<file path="src/rtl/mult_pkg.sv">
// rtl/mult_pkg.sv - shared width and saturation helpers for pipelined_mult_stream
package mult_pkg;

  localparam int LIMIT_WIDTH = 128;
  typedef logic signed [LIMIT_WIDTH-1:0] limit_t;

  function automatic int seg_width(input int b_width, input int segments);
    return b_width / segments;
  endfunction

  function automatic int prod_width(input int a_width, input int b_width);
    return a_width + b_width;
  endfunction

  function automatic limit_t sat_hi(input int width);
    limit_t one;
    one = LIMIT_WIDTH'(1);
    return (one <<< (width - 1)) - one;
  endfunction

  function automatic limit_t sat_lo(input int width);
    limit_t one;
    one = LIMIT_WIDTH'(1);
    return -(one <<< (width - 1));
  endfunction

  // Half-LSB bias so the later arithmetic shift rounds half toward +inf.
  function automatic limit_t round_bias(input int shift);
    limit_t one;
    one = LIMIT_WIDTH'(1);
    if (shift <= 0) return '0;
    return one <<< (shift - 1);
  endfunction

endpackage

</file>
<file path="src/rtl/mult_pipe_stage.sv">
// rtl/mult_pipe_stage.sv - valid/hold register slice used for every multiplier stage
module mult_pipe_stage #(
  parameter int DATA_WIDTH = 8
) (
  input  logic                  clk,
  input  logic                  rst_n,
  input  logic                  up_valid,
  input  logic [DATA_WIDTH-1:0] up_data,
  input  logic                  down_advance,
  output logic                  advance,
  output logic                  valid,
  output logic [DATA_WIDTH-1:0] data
);

  // An empty stage is always free, so bubbles never stall upstream.
  assign advance = !valid || down_advance;

  always_ff @(posedge clk or negedge rst_n) begin
    if (!rst_n) begin
      valid <= 1'b0;
      data  <= '0;
    end else if (advance) begin
      valid <= up_valid;
      if (up_valid) data <= up_data;
    end
  end

endmodule

</file>
<file path="src/rtl/pipelined_mult_stream.sv">
// rtl/pipelined_mult_stream.sv - 3-stage segmented multiplier with backpressure, tag passthrough and round/saturate
module pipelined_mult_stream
  import mult_pkg::*;
#(
  parameter int A_WIDTH    = 18,
  parameter int B_WIDTH    = 18,
  parameter int SEGMENTS   = 2,
  parameter int B_SIGNED   = 1,
  parameter int OUT_SHIFT  = 0,
  parameter int OUT_WIDTH  = 36,
  parameter int USER_WIDTH = 8
) (
  input  logic                  i_clk,
  input  logic                  i_reset_n,
  input  logic                  i_valid,
  output logic                  o_ready,
  input  logic [A_WIDTH-1:0]    i_A,
  input  logic [B_WIDTH-1:0]    i_B,
  input  logic [USER_WIDTH-1:0] i_user,
  output logic                  o_valid,
  input  logic                  i_ready,
  output logic [OUT_WIDTH-1:0]  o_out,
  output logic [USER_WIDTH-1:0] o_user,
  output logic                  o_sat
);

  localparam int S   = seg_width(B_WIDTH, SEGMENTS);
  localparam int P   = prod_width(A_WIDTH, B_WIDTH);
  localparam int PX  = P + 1;
  localparam int PPW = A_WIDTH + S + 1;
  localparam int CW  = (PX > OUT_WIDTH) ? PX : OUT_WIDTH;
  localparam int D1W = SEGMENTS * PPW + USER_WIDTH;
  localparam int D2W = P + USER_WIDTH;
  localparam int D3W = OUT_WIDTH + 1 + USER_WIDTH;

  localparam limit_t HI_FULL   = sat_hi(OUT_WIDTH);
  localparam limit_t LO_FULL   = sat_lo(OUT_WIDTH);
  localparam limit_t BIAS_FULL = round_bias(OUT_SHIFT);
  localparam logic signed [CW-1:0]        SAT_HI = HI_FULL[CW-1:0];
  localparam logic signed [CW-1:0]        SAT_LO = LO_FULL[CW-1:0];
  localparam logic signed [OUT_WIDTH-1:0] OUT_HI = HI_FULL[OUT_WIDTH-1:0];
  localparam logic signed [OUT_WIDTH-1:0] OUT_LO = LO_FULL[OUT_WIDTH-1:0];
  localparam logic signed [P:0]           RND    = BIAS_FULL[P:0];

  if (B_WIDTH % SEGMENTS != 0 || OUT_SHIFT >= P) begin : g_bad_cfg
    $error("pipelined_mult_stream: B_WIDTH must divide by SEGMENTS and OUT_SHIFT must be below A_WIDTH+B_WIDTH");
  end

  logic           adv1, adv2, adv3;
  logic           v1, v2, v3;
  logic [D1W-1:0] s1_data;
  logic [D2W-1:0] s2_data;
  logic [D3W-1:0] s3_data;

  // Stage 1: one partial product per B slice; only the top slice may carry sign.
  logic [SEGMENTS*PPW-1:0] pp_flat;
  for (genvar k = 0; k < SEGMENTS; k++) begin : g_pp
    logic signed [S:0] slice;
    if (k == SEGMENTS - 1 && B_SIGNED != 0) begin : g_signed
      assign slice = {i_B[k*S+S-1], i_B[k*S +: S]};
    end else begin : g_unsigned
      assign slice = {1'b0, i_B[k*S +: S]};
    end
    assign pp_flat[k*PPW +: PPW] = PPW'($signed(i_A)) * PPW'(slice);
  end

  mult_pipe_stage #(.DATA_WIDTH(D1W)) u_stage1 (
    .clk(i_clk), .rst_n(i_reset_n), .up_valid(i_valid), .up_data({i_user, pp_flat}),
    .down_advance(adv2), .advance(adv1), .valid(v1), .data(s1_data)
  );

  // Stage 2: the weighted sum is exact modulo 2^P because the true product fits in P bits.
  logic signed [P-1:0] sum;
  always_comb begin
    sum = '0;
    for (int k = 0; k < SEGMENTS; k++)
      sum = sum + (P'($signed(s1_data[k*PPW +: PPW])) <<< (k * S));
  end

  mult_pipe_stage #(.DATA_WIDTH(D2W)) u_stage2 (
    .clk(i_clk), .rst_n(i_reset_n), .up_valid(v1), .up_data({s1_data[D1W-1 -: USER_WIDTH], sum}),
    .down_advance(adv3), .advance(adv2), .valid(v2), .data(s2_data)
  );

  logic signed [P-1:0]         s2_sum;
  logic signed [P:0]           rounded;
  logic signed [CW-1:0]        rnd_wide;
  logic signed [OUT_WIDTH-1:0] res;
  logic                        sat;

  assign s2_sum   = s2_data[P-1:0];
  assign rounded  = (PX'(s2_sum) + RND) >>> OUT_SHIFT;
  assign rnd_wide = CW'(rounded);

  always_comb begin
    sat = 1'b1;
    res = OUT_HI;
    if (rnd_wide > SAT_HI) begin
      res = OUT_HI;
    end else if (rnd_wide < SAT_LO) begin
      res = OUT_LO;
    end else begin
      sat = 1'b0;
      res = rnd_wide[OUT_WIDTH-1:0];
    end
  end

  mult_pipe_stage #(.DATA_WIDTH(D3W)) u_stage3 (
    .clk(i_clk), .rst_n(i_reset_n), .up_valid(v2), .up_data({s2_data[D2W-1 -: USER_WIDTH], sat, res}),
    .down_advance(i_ready), .advance(adv3), .valid(v3), .data(s3_data)
  );

  assign o_ready = adv1;
  assign o_valid = v3;
  assign o_out   = s3_data[OUT_WIDTH-1:0];
  assign o_sat   = s3_data[OUT_WIDTH];
  assign o_user  = s3_data[D3W-1 -: USER_WIDTH];

endmodule

</file>
<file path="config.mk">
export PLATFORM = ihp-sg13g2
export DESIGN_NAME = pipelined_mult_stream
export DESIGN_NICKNAME = d
export VERILOG_FILES = /design/src/rtl/mult_pkg.sv /design/src/rtl/mult_pipe_stage.sv /design/src/rtl/pipelined_mult_stream.sv
export SDC_FILE = /design/constraint.sdc
export NUM_CORES = 1
export LEC_CHECK = 0
export BUFFER_PORTS_ARGS = -buffer_cell sg13g2_buf_2
export CAP_MARGIN = 5
export CORE_MARGIN = 17
export CORE_UTILIZATION = 55
export DETAILED_ROUTE_END_ITERATION = 12
export HOLD_SLACK_MARGIN = 0.1
export PLACE_DENSITY = 0.72
export SYNTH_ARGS = -nofsm -noshare
export SYNTH_HDL_FRONTEND = slang
export SYNTH_SLANG_ARGS = --single-unit
export TNS_END_PERCENT = 100
</file>
<file path="constraint.sdc">
create_clock -name i_clk -period 5.2 [get_ports i_clk]
set_clock_uncertainty 0.1 [all_clocks]
set_input_delay 0.52 -clock i_clk [delete_from_list [all_inputs] [get_ports i_clk]]
set_output_delay 0.52 -clock i_clk [all_outputs]
set_load 0.01 [all_outputs]
</file>
==> After elaboration in Yosys (flattened, before gate mapping) <==
Cells that the tools add are included.
{ "op_classes": {"add_sub_neg": 1, "mul": 2, "n_lt_le_gt_ge": 2, "mux": 4, "reduce_logical": 9} }
{ "op_table": {"columns": ["operator", "n"], "rows": [
  ["36-bit 2-to-1 mux", 2],
  ["28-bit by 36-bit adder with 36-bit output", 1],
  ["36-bit greater-than comparator, second input constant", 1],
  ["36-bit less-than comparator, second input constant", 1],
  ["18-bit by 10-bit multiplier with 28-bit output", 1],
  ["18-bit by 9-bit multiplier with 27-bit output", 1],
  ["2-bit AND reduction", 3],
  ["1-bit zero test", 3],
  ["1-bit logical OR", 3],
  ["1-bit 2-to-1 mux", 2]
]} }
{ "totals": {"ff_bits": 156, "input_bits": 48, "output_inout_bits": 47} }

==> Logic depth before layout (Yosys ltp) <==
Gate-level depths: netlist of the first run.
{ "logic_depth": {"word_depth": 5, "depth_mapped": 31, "ltp_nobuf": 24} }

==> Cells and area by module <==
From an unflattened synthesis of the first run, not the netlist that was laid out.
{ "unflattened": {"hier_cells": 3296, "hier_area_um2": 41178.2} }
{ "by_module_without_submodules": {"columns": ["mod", "instances", "cells_each", "area_each_um2", "seq_area_each_um2"], "rows": [
  ["pipelined_mult_stream", 1, 2961, 29905.3, 0.0],
  ["mult_pipe_stage at u_stage1", 1, 139, 4704.7, 3184.3],
  ["mult_pipe_stage at u_stage3", 1, 99, 3318.5, 2253.5],
  ["mult_pipe_stage at u_stage2", 1, 97, 3249.6, 2204.5]
]} }

==> Least setup slack after synthesis of the first run <==
Ideal clock, no wire load.
{ "synth_path": {"path_type": "input-to-reg", "from": "input port i_A[9]", "to": "register u_stage1.data[25]", "setup_time_ns": 0.118, "arrival_time_ns": 3.615, "required_ns": 4.982, "path_slack_ns": 1.367, "stages": 27, "n_path_buf": 3, "path_cell_list": "buf_4 -> buf_4 -> nand4_1 -> a21oi_1 -> xnor2_1 -> xnor2_1 -> xnor2_1 -> xnor2_1 -> or2_1 -> a221oi_1 -> xnor2_1 -> xnor2_1 -> nand2_2 -> o21ai_1 -> nor3_1 -> a22oi_1 -> nand3_1 -> buf_4 -> nand4_1 -> nand4_1 -> a21oi_2 -> a221oi_1 -> nor4_2 -> a221oi_1 -> nor2_2 -> xnor2_1 -> mux2_1"} }
{ "synth_via": {"elab_chain_cells": 1} }
{ "synth_lines": {"columns": ["element", "line_no", "source"], "rows": [
  ["start: declaration", "pipelined_mult_stream.sv:17", "input logic [A_WIDTH-1:0] i_A,"],
  ["18-bit by 10-bit multiplier with 28-bit output", "pipelined_mult_stream.sv:64", "assign pp_flat[k*PPW +: PPW] = PPW'($signed(i_A)) * PPW'(slice);"],
  ["end signal: assignment", "mult_pipe_stage.sv:24", "if (up_valid) data <= up_data;"],
  ["end: declaration", "mult_pipe_stage.sv:12", "output logic [DATA_WIDTH-1:0] data"]
]} }
Every way passes these cells.
A chain may end at the register's enable or synchronous reset.

==> Worst setup path after layout of the first run <==
{ "layout_path": {"from": "input port i_A[11]", "to": "register u_stage1.data[25]"} }
The elaborated chain is that of the path after synthesis.

==> results of run 1 <==
==> cells in the mapped netlist (16+ instances only) <==
cell | instances | share of area
nand2_1 | 548 | 0.10
xnor2_1 | 455 | 0.17
o21ai_1 | 363 | 0.085
nor2_1 | 218 | 0.041
buf_1 | 204 | 0.038
a21oi_1 | 153 | 0.036
dfrbpq_1 | 153 | 0.19
xor2_1 | 131 | 0.049
and2_1 | 109 | 0.025
mux2_1 | 95 | 0.044
inv_1 | 86 | 0.012
nand2b_1 | 79 | 0.018
or2_1 | 74 | 0.017
a22oi_1 | 71 | 0.020
a21o_1 | 59 | 0.019
buf_2 | 58 | 0.014
nor3_1 | 58 | 0.014
nand3_1 | 57 | 0.013
nand4_1 | 48 | 0.013
a221oi_1 | 45 | 0.017
nor2b_1 | 38 | 0.0089
buf_4 | 30 | 0.011
buf_8 | 20 | 0.012
nand3b_1 | 16 | 0.0052
==> worst max path at each step <==
stage	slack, ns	from	endpoint
floorplan	1.37	i_A[9]	u_stage1.data[25]
global placement	0.69	i_B[1]	u_stage1.data[25]
detailed placement	0.56	i_A[11]	u_stage1.data[25]
CTS	0.92	i_A[11]	u_stage1.data[25]
global route	0.43	i_B[3]	u_stage1.data[25]
finish	0.80	i_A[11]	u_stage1.data[25]
==> layer usage <==
layer | wire length (µm) | track usage | part of all wire
Metal3 | 33730 | 0.1720 | 0.44
Metal4 | 4294 | 0.003216 | 0.056
Metal5 | 32 | 0 | 0.00042
Metal2 | 38760 | 0.2741 | 0.50
==> final cells by class <==
cell class                 instances  area [µm²]
fill                            3884       29260
timing repair buffer             320        2506
clock buffer                      49        1504
tie                                1       7.258
sequential                       153        7495
multi-input combinational       2679       27950
clock inverter                     7       38.10
inverter                          86       468.1
==> report_power, final <==
group | internal [µW] | switching, µW | total, µW
Clock | 915 | 402 | 1320
Combinational | 1940 | 2580 | 4530
Sequential | 2300 | 231 | 2540
Total | 5160 | 3220 | 8380
==> cells by family (layout without fill, tap and decap cells) <==
logic type | count (synthesis) | count (layout)
AND/OR/NAND/NOR | 1303 | 1303
buffers and inverters | 398 | 462
multiplexers | 95 | 95
AO/OA/AOI/OAI | 695 | 695
XOR/XNOR | 586 | 586
other | 1 | 1
flip-flops | 153 | 153
==> metrics by stage <==
stage / hold WS, ns / instance area (µm²)
CTS: 0.1840 / 39970
global placement: 0.1710 / 38430
detailed placement: 0.1775 / 38430
finish: 0.1802 / 39970
floorplan: 0.1621 / 38840
global route: 0.1978 / 39970
==> critical path: stages <==
cell	delay, ns
buf_2	0.13
buf_1	0.22
nand2_1	0.20
o21ai_1	0.23
xnor2_1	0.17
xnor2_1	0.14
xnor2_1	0.12
xnor2_1	0.15
or2_1	0.14
a221oi_1	0.25
xnor2_1	0.16
xnor2_1	0.25
nand2_2	0.17
o21ai_1	0.16
nor3_1	0.07
a22oi_1	0.13
nand3_1	0.25
nand4_1	0.10
nand4_1	0.15
a21oi_2	0.14
a221oi_1	0.07
nor4_2	0.19
a221oi_1	0.14
nor2_2	0.08
xnor2_1	0.10
mux2_1	0.12
==> state kept, by name, summed over array words and instances, names as in the netlist <==
name,flops
u_stage1.data,62
u_stage2.data,44
u_stage3.data,44
u_stage1.valid,1
u_stage2.valid,1
u_stage3.valid,1
==> out/results.ini, run 1 <==
[run_status]
status = finished, violations left
violations = fanout limit

[route]
routed_wl_mm = 76.82
routed-via-count = 21244
wl_per_cell_um = 23.31
final_antenna_net_count = 0
drc = 0
drtIter0Drc = 1404
first_pass_iters = 5
vias_per_cell = 6.447

[place]
dp_cells = 3239
hpwl_mm = 62.94
port_buffers = 93
routabilityCongestion = 0.4852
dp_slack_ns = 0.5590

[worst_setup_path]
cp-end-kind = register
cp.arrival_ns = 4.55
cp.required_ns = 5.35
cp_max_fo = 8
critPathKind = input pin to register
ff2ff_path_depth = 24
r2r-start = u_stage1.data[28]
r2r_slack_ns = 1.21
r2r_end = u_stage2.data[34]
start_kind = input pin

[die]
fp.dieW_um = 299.7
start_util = 0.5610
core_mm2 = 0.06923
die-area_mm2 = 0.08984
die_h_um = 299.7
num_rows = 69
ios = 95
tapCellCount = 0

[cts]
cts-root-buf = buf_8
clk_latency_ns = 0.37
cts_tree = done
numCtsBuffers = 49
postCtsResizedCells = 0
clk_pin_slew_worst_paths_ns = 0.03
cts.path.max_buffers = 3
hold_buffers = 0
postCtsSetupBuffers = 0
cts.htree.levels = 5
clock_sinks = 153

[timing]
fin_setup_tns_ns = 0
drv_fanout = 1
fmax_ghz = 0.2271
final_max_slew_viol_count = 0
finalHoldViolCount = 0
worst_slew_pin_slew_ns = 0.5212
rsz0062_at_grt = false
finalSetupViolations = 0
layout_min_cycle_time_ns = 4.404
timing.final.ws_setup_ns = 0.7961
max-slew-margin-rel = 0.7922
post-route-period-util = 0.8469

[cells_and_area]
nets = 3338
drive_gt1_frac = 0.04917
n_antenna_cell = 0
area_delta_synth_final_pct = 2.920
final_common_cell = nand2_1
layout_common_cells = 548 x nand2_1, 455 x xnor2_1, 363 x o21ai_1
instances_no_fill = 3295
utilization = 0.5774

[run]
cap_violations = 0

[synth]
netlist_instances = 3231
ys_ff_latch = 153
yosysUniqueCellTypes = 37
synth_comb_area_leader = simple AND/OR/NAND/NOR gates
ys_seq_area_frac = 0.1930
synth_nets = 3279
ys_warn_count = 1
ys_dominant_reg_cell = dfrbpq_1
yosys-mux-area-fraction = 0.04439
synthSimpleGateAreaFrac = 0.2783
syn_area_per_cell_um2 = 12.02
synthXorXnorAreaFrac = 0.2190
netlist_area_mm2 = 0.03884
synth_compound_area_frac = 0.1780

[worst_hold_path]
hold_path_end = u_stage2.data[18]
min-delay-path-class = register to register
min_from = u_stage2.data[18]
hold_path_depth = 2

[power]
power-per-cell-area_mw_per_mm2 = 209.6
power.leakage_uw = 2.041
total_power_uw = 8380
ir_worst_vdd_v = 0.01391

[grt]
grt_pass1_wl_mm = 123.3
antenna_found_initial = 0
grt_pass1_vias = 20112
grt_use_total = 0.1098
overflow = 0
grt_max_degree = 17

Power figures use the tool's default switching activity.
==> inputs of run 2 (changes only) <==
--- a/config.mk
+++ b/config.mk
@@ -5,13 +5,14 @@
 export SDC_FILE = /design/constraint.sdc
 export NUM_CORES = 1
 export LEC_CHECK = 0
+export ABC_AREA = 1
 export BUFFER_PORTS_ARGS = -buffer_cell sg13g2_buf_2
 export CAP_MARGIN = 5
 export CORE_MARGIN = 17
 export CORE_UTILIZATION = 55
 export DETAILED_ROUTE_END_ITERATION = 12
 export HOLD_SLACK_MARGIN = 0.1
-export PLACE_DENSITY = 0.72
+export PLACE_DENSITY = 0.75
 export SYNTH_ARGS = -nofsm -noshare
 export SYNTH_HDL_FRONTEND = slang
 export SYNTH_SLANG_ARGS = --single-unit
==> constraint.sdc (replaced) <==
create_clock -name i_clk -period 3.6 [get_ports i_clk]
set_clock_uncertainty 0.1 [all_clocks]
set_input_delay 0.36 -clock i_clk [delete_from_list [all_inputs] [get_ports i_clk]]
set_output_delay 0.36 -clock i_clk [all_outputs]
set_load 0.01 [all_outputs]
==> run 2 against run 1 <==
Against the previous run: the run still ends with fanout limit unresolved; area after synthesis shrank 11%; register-to-register slack lost 0.59 ns; total power grew 59%; sequential share of layout area grew 1.5 points; clock power grew 44%; via count shrank 16%; global-route usage shrank 1.1 points; final cell count shrank 4.4%; core utilization grew 2.4 points; critical path type unchanged.
==> out/results.ini, run 2 <==
[route]
first_pass_iters = 4  ; -1
wl_per_cell_um = 19.46  ; -17%
routed-via-count = 17744  ; -16%
vias_per_cell = 5.631  ; -13%
final_antenna_net_count = 0  ; unchanged
drc = 0  ; unchanged
drtIter0Drc = 879  ; -37%
routed_wl_mm = 61.30  ; -20%

[place]
hpwl_mm = 50.97  ; -19%
port_buffers = 93  ; unchanged
dp_slack_ns = 0.01428  ; -0.5447 ns
routabilityCongestion = 0.4753  ; -2.0%

[power]
swShare = 0.3956  ; +0.01178
power.leakage_uw = 1.736  ; -15%
ir_worst_vdd_v = 0.01103  ; -21%
seq_power_share = 0.265  ; -0.038
clkPwrFrac = 0.143  ; -0.014
internal-power_uw = 8045  ; +56%
p_sw_uw = 5268  ; +64%
power-per-cell-area_mw_per_mm2 = 359.8  ; +72%
p_comb_frac = 0.592  ; +0.052

[timing]
finalHoldViolCount = 0  ; unchanged
layout_min_cycle_time_ns = 3.240
worst_slew_pin_slew_ns = 0.3444  ; -0.1768 ns
drv_fanout = 1  ; unchanged
timing.final.ws_setup_ns = 0.3595  ; -0.4366 ns
hold_ws_ns = 0.1443  ; -0.03588 ns
fmax_ghz = 0.3086
finalSetupViolations = 0  ; unchanged
max-slew-margin-rel = 0.8627  ; +0.07051
post-route-period-util = 0.9001
rsz0062_at_grt = false
fin_setup_tns_ns = 0  ; unchanged
final_max_slew_viol_count = 0  ; unchanged

[cts]
numCtsBuffers = 49  ; unchanged
cts-root-buf = buf_8
cts.htree.levels = 5  ; unchanged
clk_pin_slew_worst_paths_ns = 0.03  ; about the same
cts.path.max_buffers = 3  ; unchanged
clock_sinks = 153  ; unchanged
clk_latency_ns = 0.38  ; about the same
cts_tree = done

[worst_hold_path]
min-delay-path-class = input pin to async pin

[worst_setup_path]
path_buf_inv = 5  ; +3
critPathKind = input pin to register
cpLargestDelayFamily = simple AND/OR/NAND/NOR gates
max_stage_delay_ns = 0.19  ; -0.06 ns
cp.required_ns = 3.76  ; -1.59 ns
cp_max_fo = 8  ; unchanged
cp_common_cell = nand2_1
cp.arrival_ns = 3.40  ; -1.15 ns
cp-end-kind = register
worst_path_max_delay_cell = xor2_1
start_kind = input pin

[die]
start_util = 0.5622  ; +0.001215
die-area_mm2 = 0.08114  ; -9.7%
num_rows = 65  ; -5.8%
core_mm2 = 0.06156  ; -11%
fp.dieW_um = 284.9  ; -5.0%
ios = 95  ; unchanged
die_h_um = 284.9  ; -5.0%
tapCellCount = 0  ; unchanged

[cells_and_area]
top_register = u_stage1.data
multi_input_area_mm2 = 0.02396  ; -14%
drive_gt1_frac = 0.07585  ; +0.02668
seq_area_mm2 = 0.007495  ; unchanged
layout_common_cells = 601 x nand2_1, 344 x xnor2_1, 305 x nor2_1
largest_reg_flops = 62  ; unchanged
fill_cells = 3431  ; -12%
utilization = 0.6011  ; +0.02374
nets = 3194  ; -4.3%
n_antenna_cell = 0  ; unchanged
final_common_cell = nand2_1
area_delta_synth_final_pct = 6.920
top_regs = u_stage1.data x62, u_stage2.data x44, u_stage3.data x44

[synth]
yosysUniqueCellTypes = 32  ; -14%
netlist_area_mm2 = 0.03461  ; -11%
synth_top_cells_by_count = 601 x nand2_1, 344 x xnor2_1, 305 x nor2_1
netlist_top_cells_area = dfrbpq_1 22%, xnor2_1 14%, nand2_1 13%
syn_area_per_cell_um2 = 11.69  ; -2.8%
ys_ff_latch = 153  ; unchanged
synth.largest_area_cell = dfrbpq_1
synth_nets = 3009  ; -8.2%
ys_warn_count = 1  ; unchanged
synth.top_cell.area_share = 0.2166  ; +0.02356
ys_seq_area_frac = 0.2166  ; +0.02356
netlist_instances = 2961  ; -8.4%
ys_dominant_reg_cell = dfrbpq_1
yosysMostFrequentCell = nand2_1

[grt]
grt_max_degree = 17  ; unchanged
grt_pass1_wl_mm = 100.9  ; -18%
overflow = 0  ; unchanged
grt_pass1_vias = 17307  ; -14%
antenna_found_initial = 0  ; unchanged
grt_use_total = 0.09881  ; -0.01097

[run_status]
status = finished, violations left
violations = fanout limit

[run]
cap_violations = 0  ; unchanged

## run 2: cell count changes in the layout (fill, tap and decap cells not counted), sizes merged, moves of 62 or more
cell / change
nand2: +102
mux2: -62
nor2: +87
o21ai: -236
inv: +210
xor2: +125
buf: -65
xnor2: -111
## run 2: kinds of logic (layout without fill, tap and decap cells)
family / after synthesis / after routing / share of synthesized area
buffers and inverters: 428 / 618 / 0.09091
multiplexers: 33 / 33 / 0.01730
AO/OA/AOI/OAI: 430 / 430 / 0.1217
AND/OR/NAND/NOR: 1316 / 1316 / 0.3017
XOR/XNOR: 600 / 600 / 0.2516
other: 1 / 1 / 0.0002097
flip-flops: 153 / 153 / 0.2166
## run 2: per-layer routing
layer | global-route usage | wire [µm] | vias up | part of all wire
Metal5 | 0 | 0 | - | 0
Metal2 | 0.2449 | 32560 | 7645 | 0.53
Metal4 | 0.001213 | 2581 | 0 | 0.042
Metal1 | - | - | 9647 | -
Metal3 | 0.1577 | 26160 | 452 | 0.43
## run 2: path summary, 6_finish.rpt
path                                endpoint  slack (ns)  cells past startpoint         startpoint
max                        u_stage1.data[24]        0.36                     29             i_B[2]
min                        u_stage2.data[38]        0.14                      1          i_reset_n
max reg2reg                u_stage2.data[35]        0.62                     31  u_stage1.data[10]
min reg2reg                 u_stage2.data[0]        0.19                      2   u_stage1.data[0]
max in group asynchronous  u_stage2.data[33]        2.35                      5          i_reset_n
min in group i_clk          u_stage2.data[0]        0.19                      2   u_stage1.data[0]
## run 2: what timing repair did
action | 4_1_cts | 5_1_grt
setup buffers | 0 | 0
hold endpoints to repair | 11 | 0
gates resized for setup | 0 | 0
hold buffers | 11 | 0
## run 2: power by group through the flow
| stage | Combinational, µW | Sequential, µW | Clock (µW) |
|---|---|---|---|
| global route | 8890 | 3600 | 2010 |
| global placement | 7680 | 3530 | 0 |
| detailed placement | 7890 | 3550 | 0 |
| finish | 7880 | 3530 | 1900 |
| floorplan | 6430 | 3480 | 0 |
| CTS | 7930 | 3540 | 1920 |
## run 2: area by class of cell
cell class / count / area share
multi-input combinational: 2379 / 0.6475
sequential: 153 / 0.2025
tie: 1 / 0.0001961
inverter: 296 / 0.04403
clock buffer: 49 / 0.04065
clock inverter: 7 / 0.001030
timing repair buffer: 266 / 0.06404
## run 2: metrics by stage
stage               instance area, µm²  cells  power [µW]
detailed placement               35280   3084       11440
finish                           37000   3151       13310
floorplan                        34610   2961        9912
global route                     37000   3151       14500
CTS                              37000   3151       13390
global placement                 35280   3084       11210
==> inputs of run 3 (changes only) <==
--- a/config.mk
+++ b/config.mk
@@ -5,7 +5,6 @@
 export SDC_FILE = /design/constraint.sdc
 export NUM_CORES = 1
 export LEC_CHECK = 0
-export ABC_AREA = 1
 export BUFFER_PORTS_ARGS = -buffer_cell sg13g2_buf_2
 export CAP_MARGIN = 5
 export CORE_MARGIN = 17
==> run 3 against run 2 <==
Against the previous run: the run ends with fanout limit, setup timing unresolved; non-clock buffer count rose by 962; die area rose by 11%; critical endpoint is now u_stage1.data[8]; setup slack got worse by 0.66 ns; sequential cell count did not move; via count rose by 46%; critical path type unchanged; sequential power rose by 5%; critical path depth rose by 11; fmax fell by 17%; clock power rose by 3%; largest power group unchanged.
==> out/results.ini, run 3 (synthesis results as in run 1) <==
[worst_setup_path]
cp_common_cell = buf_1
r2r-start = u_stage1.data[29]
crit_end = u_stage1.data[8]
cp-startpoint = i_B[4]
start_kind = input pin
r2r_slack_ns = -0.08  ; -0.70 ns
cp.arrival_ns = 4.05  ; +0.65 ns
r2r_end = u_stage2.data[29]
cp.required_ns = 3.75  ; about the same
cp_max_fo = 7  ; -1
ff2ff_path_depth = 26  ; -16%
cp-end-kind = register
worst_path_max_delay_cell = xor2_1
critPathKind = input pin to register
max_stage_delay_ns = 0.22  ; +0.03 ns

[timing]
hold_ws_ns = 0.1570  ; +0.01267 ns
rsz0062_at_grt = true
drv_fanout = 1  ; unchanged
post-route-period-util = 1.083  ; +0.1829
worst_slew_pin_slew_ns = 0.4273  ; +0.08295 ns
final_max_slew_viol_count = 0  ; unchanged
layout_min_cycle_time_ns = 3.899  ; +0.6583 ns
max-slew-margin-rel = 0.8296  ; -0.03308
fmax_ghz = 0.2565  ; -17%
finalSetupViolations = 6  ; +6
fin_setup_tns_ns = -0.8882  ; -0.8882 ns
timing.final.ws_setup_ns = -0.2988  ; -0.6583 ns
finalHoldViolCount = 0  ; unchanged

[grt]
antenna_found_initial = 0  ; unchanged
grt_pass1_wl_mm = 145.0  ; +44%
grt_pass1_vias = 23042  ; +33%
grt_use_total = 0.1296  ; +0.03081
grt_max_degree = 17  ; unchanged
overflow = 0  ; unchanged

[die]
tapCellCount = 0  ; unchanged
core_mm2 = 0.06923  ; +12%
fp.dieW_um = 299.7  ; +5.2%
ios = 95  ; unchanged
die-area_mm2 = 0.08984  ; +11%
num_rows = 69  ; +6.2%
start_util = 0.5610  ; -0.001215
die_h_um = 299.7  ; +5.2%

[route]
drtIter0Drc = 1967  ; +120%
routed_wl_mm = 98.06  ; +60%
vias_per_cell = 6.178  ; +9.7%
final_antenna_net_count = 0  ; unchanged
routed-via-count = 25968  ; +46%
first_pass_iters = 5  ; +1
drc = 0  ; unchanged
wl_per_cell_um = 23.33  ; +20%

[run_status]
violations = fanout limit, setup timing
status = finished, violations left

[cells_and_area]
largest_reg_flops = 62  ; unchanged
n_antenna_cell = 0  ; unchanged
layout_common_cells = 957 x buf_1, 515 x nand2_1, 455 x xnor2_1
final_common_cell = buf_1
drive_gt1_frac = 0.09874  ; +0.02289
nets = 4246  ; +33%
area_delta_synth_final_pct = 25.62
top_register = u_stage1.data
finalInstanceArea_mm2 = 0.04879  ; +32%
instances_no_fill = 4203  ; +33%
utilization = 0.7047  ; +0.1036
fill_cells = 3248  ; -5.3%
top_regs = u_stage1.data x62, u_stage2.data x44, u_stage3.data x44

[power]
ir_worst_vdd_v = 0.007903  ; -28%
power-per-cell-area_mw_per_mm2 = 295.2  ; -18%
power.leakage_uw = 1.647  ; -5.1%

[place]
hpwl_mm = 71.60  ; +40%
routabilityCongestion = 0.4879  ; +2.7%
postPlaceCellArea_mm2 = 0.04425  ; +25%
port_buffers = 93  ; unchanged
dp_cells = 3939  ; +28%

[cts]
clk_pin_slew_worst_paths_ns = 0.03  ; about the same
clk_latency_ns = 0.37  ; about the same
clock_sinks = 153  ; unchanged
cts-root-buf = buf_8
numCtsBuffers = 49  ; unchanged
cts.htree.levels = 5  ; unchanged
cts_tree = done
cts.path.max_buffers = 3  ; unchanged

[worst_hold_path]
min-delay-path-class = input pin to register

[run]
cap_violations = 0  ; unchanged

## run 3: critical path: cells and delay by family
kind                   cells  cell delay (ns)
AO/OA/AOI/OAI              3             0.40
XOR/XNOR                   5             0.83
AND/OR/NAND/NOR            2             0.21
buffers and inverters     29             2.12
multiplexers               1             0.12
## run 3: per-stage QoR
step	power, µW	worst slack [ns]
finish	14400	-0.2988
global route	15370	-0.5982
CTS	13450	-0.02465
detailed placement	11210	-0.5079
global placement	10830	-0.2735
floorplan	8943	-0.03255
## run 3: how the worst min path moves through the flow
stage	startpoint	end	slack (ns)	cells after the start
detailed placement	u_stage2.data[33]	u_stage2.data[33]	0.18	2
CTS	i_user[1]	u_stage1.data[57]	0.12	2
finish	i_user[1]	u_stage1.data[57]	0.16	2
global route	i_user[1]	u_stage1.data[57]	0.14	2
global placement	u_stage2.data[17]	u_stage2.data[17]	0.17	2
floorplan	u_stage2.data[16]	u_stage2.data[16]	0.16	2
## run 3: power breakdown
group	switching (µW)	internal [µW]	total (µW)
clock network	625	1320	1950
registers	382	3330	3710
logic	4640	4100	8740
## run 3: final cells by class
class,count,area [µm²],area share
Clock buffer,49,1504,0.03083
Clock inverter,7,38.10,0.0007810
Inverter,86,473.6,0.009707
Multi-Input combinational cell,2679,28360,0.5813
Sequential cell,153,7501,0.1537
Tie cell,1,7.258,0.0001488
Timing Repair Buffer,1228,10900,0.2234
## run 3: what timing repair did
item | 4_1_cts | 5_1_grt
resized for setup | 12 | 211
pin swaps | 32 | 208
setup endpoints to repair | 11 | 25
hold buffers | 8 | 0
endpoints found under the hold margin | 8 | 0
setup buffers | 47 | 165
## run 3: per-layer routing
| metal | track usage | wire, µm | up-vias |
|---|---|---|---|
| Metal5 | 0 | 72 | - |
| Metal2 | 0.3398 | 50580 | 11682 |
| Metal1 | - | - | 12750 |
| Metal4 | 0.007661 | 9223 | 11 |
| Metal3 | 0.1871 | 38190 | 1525 |
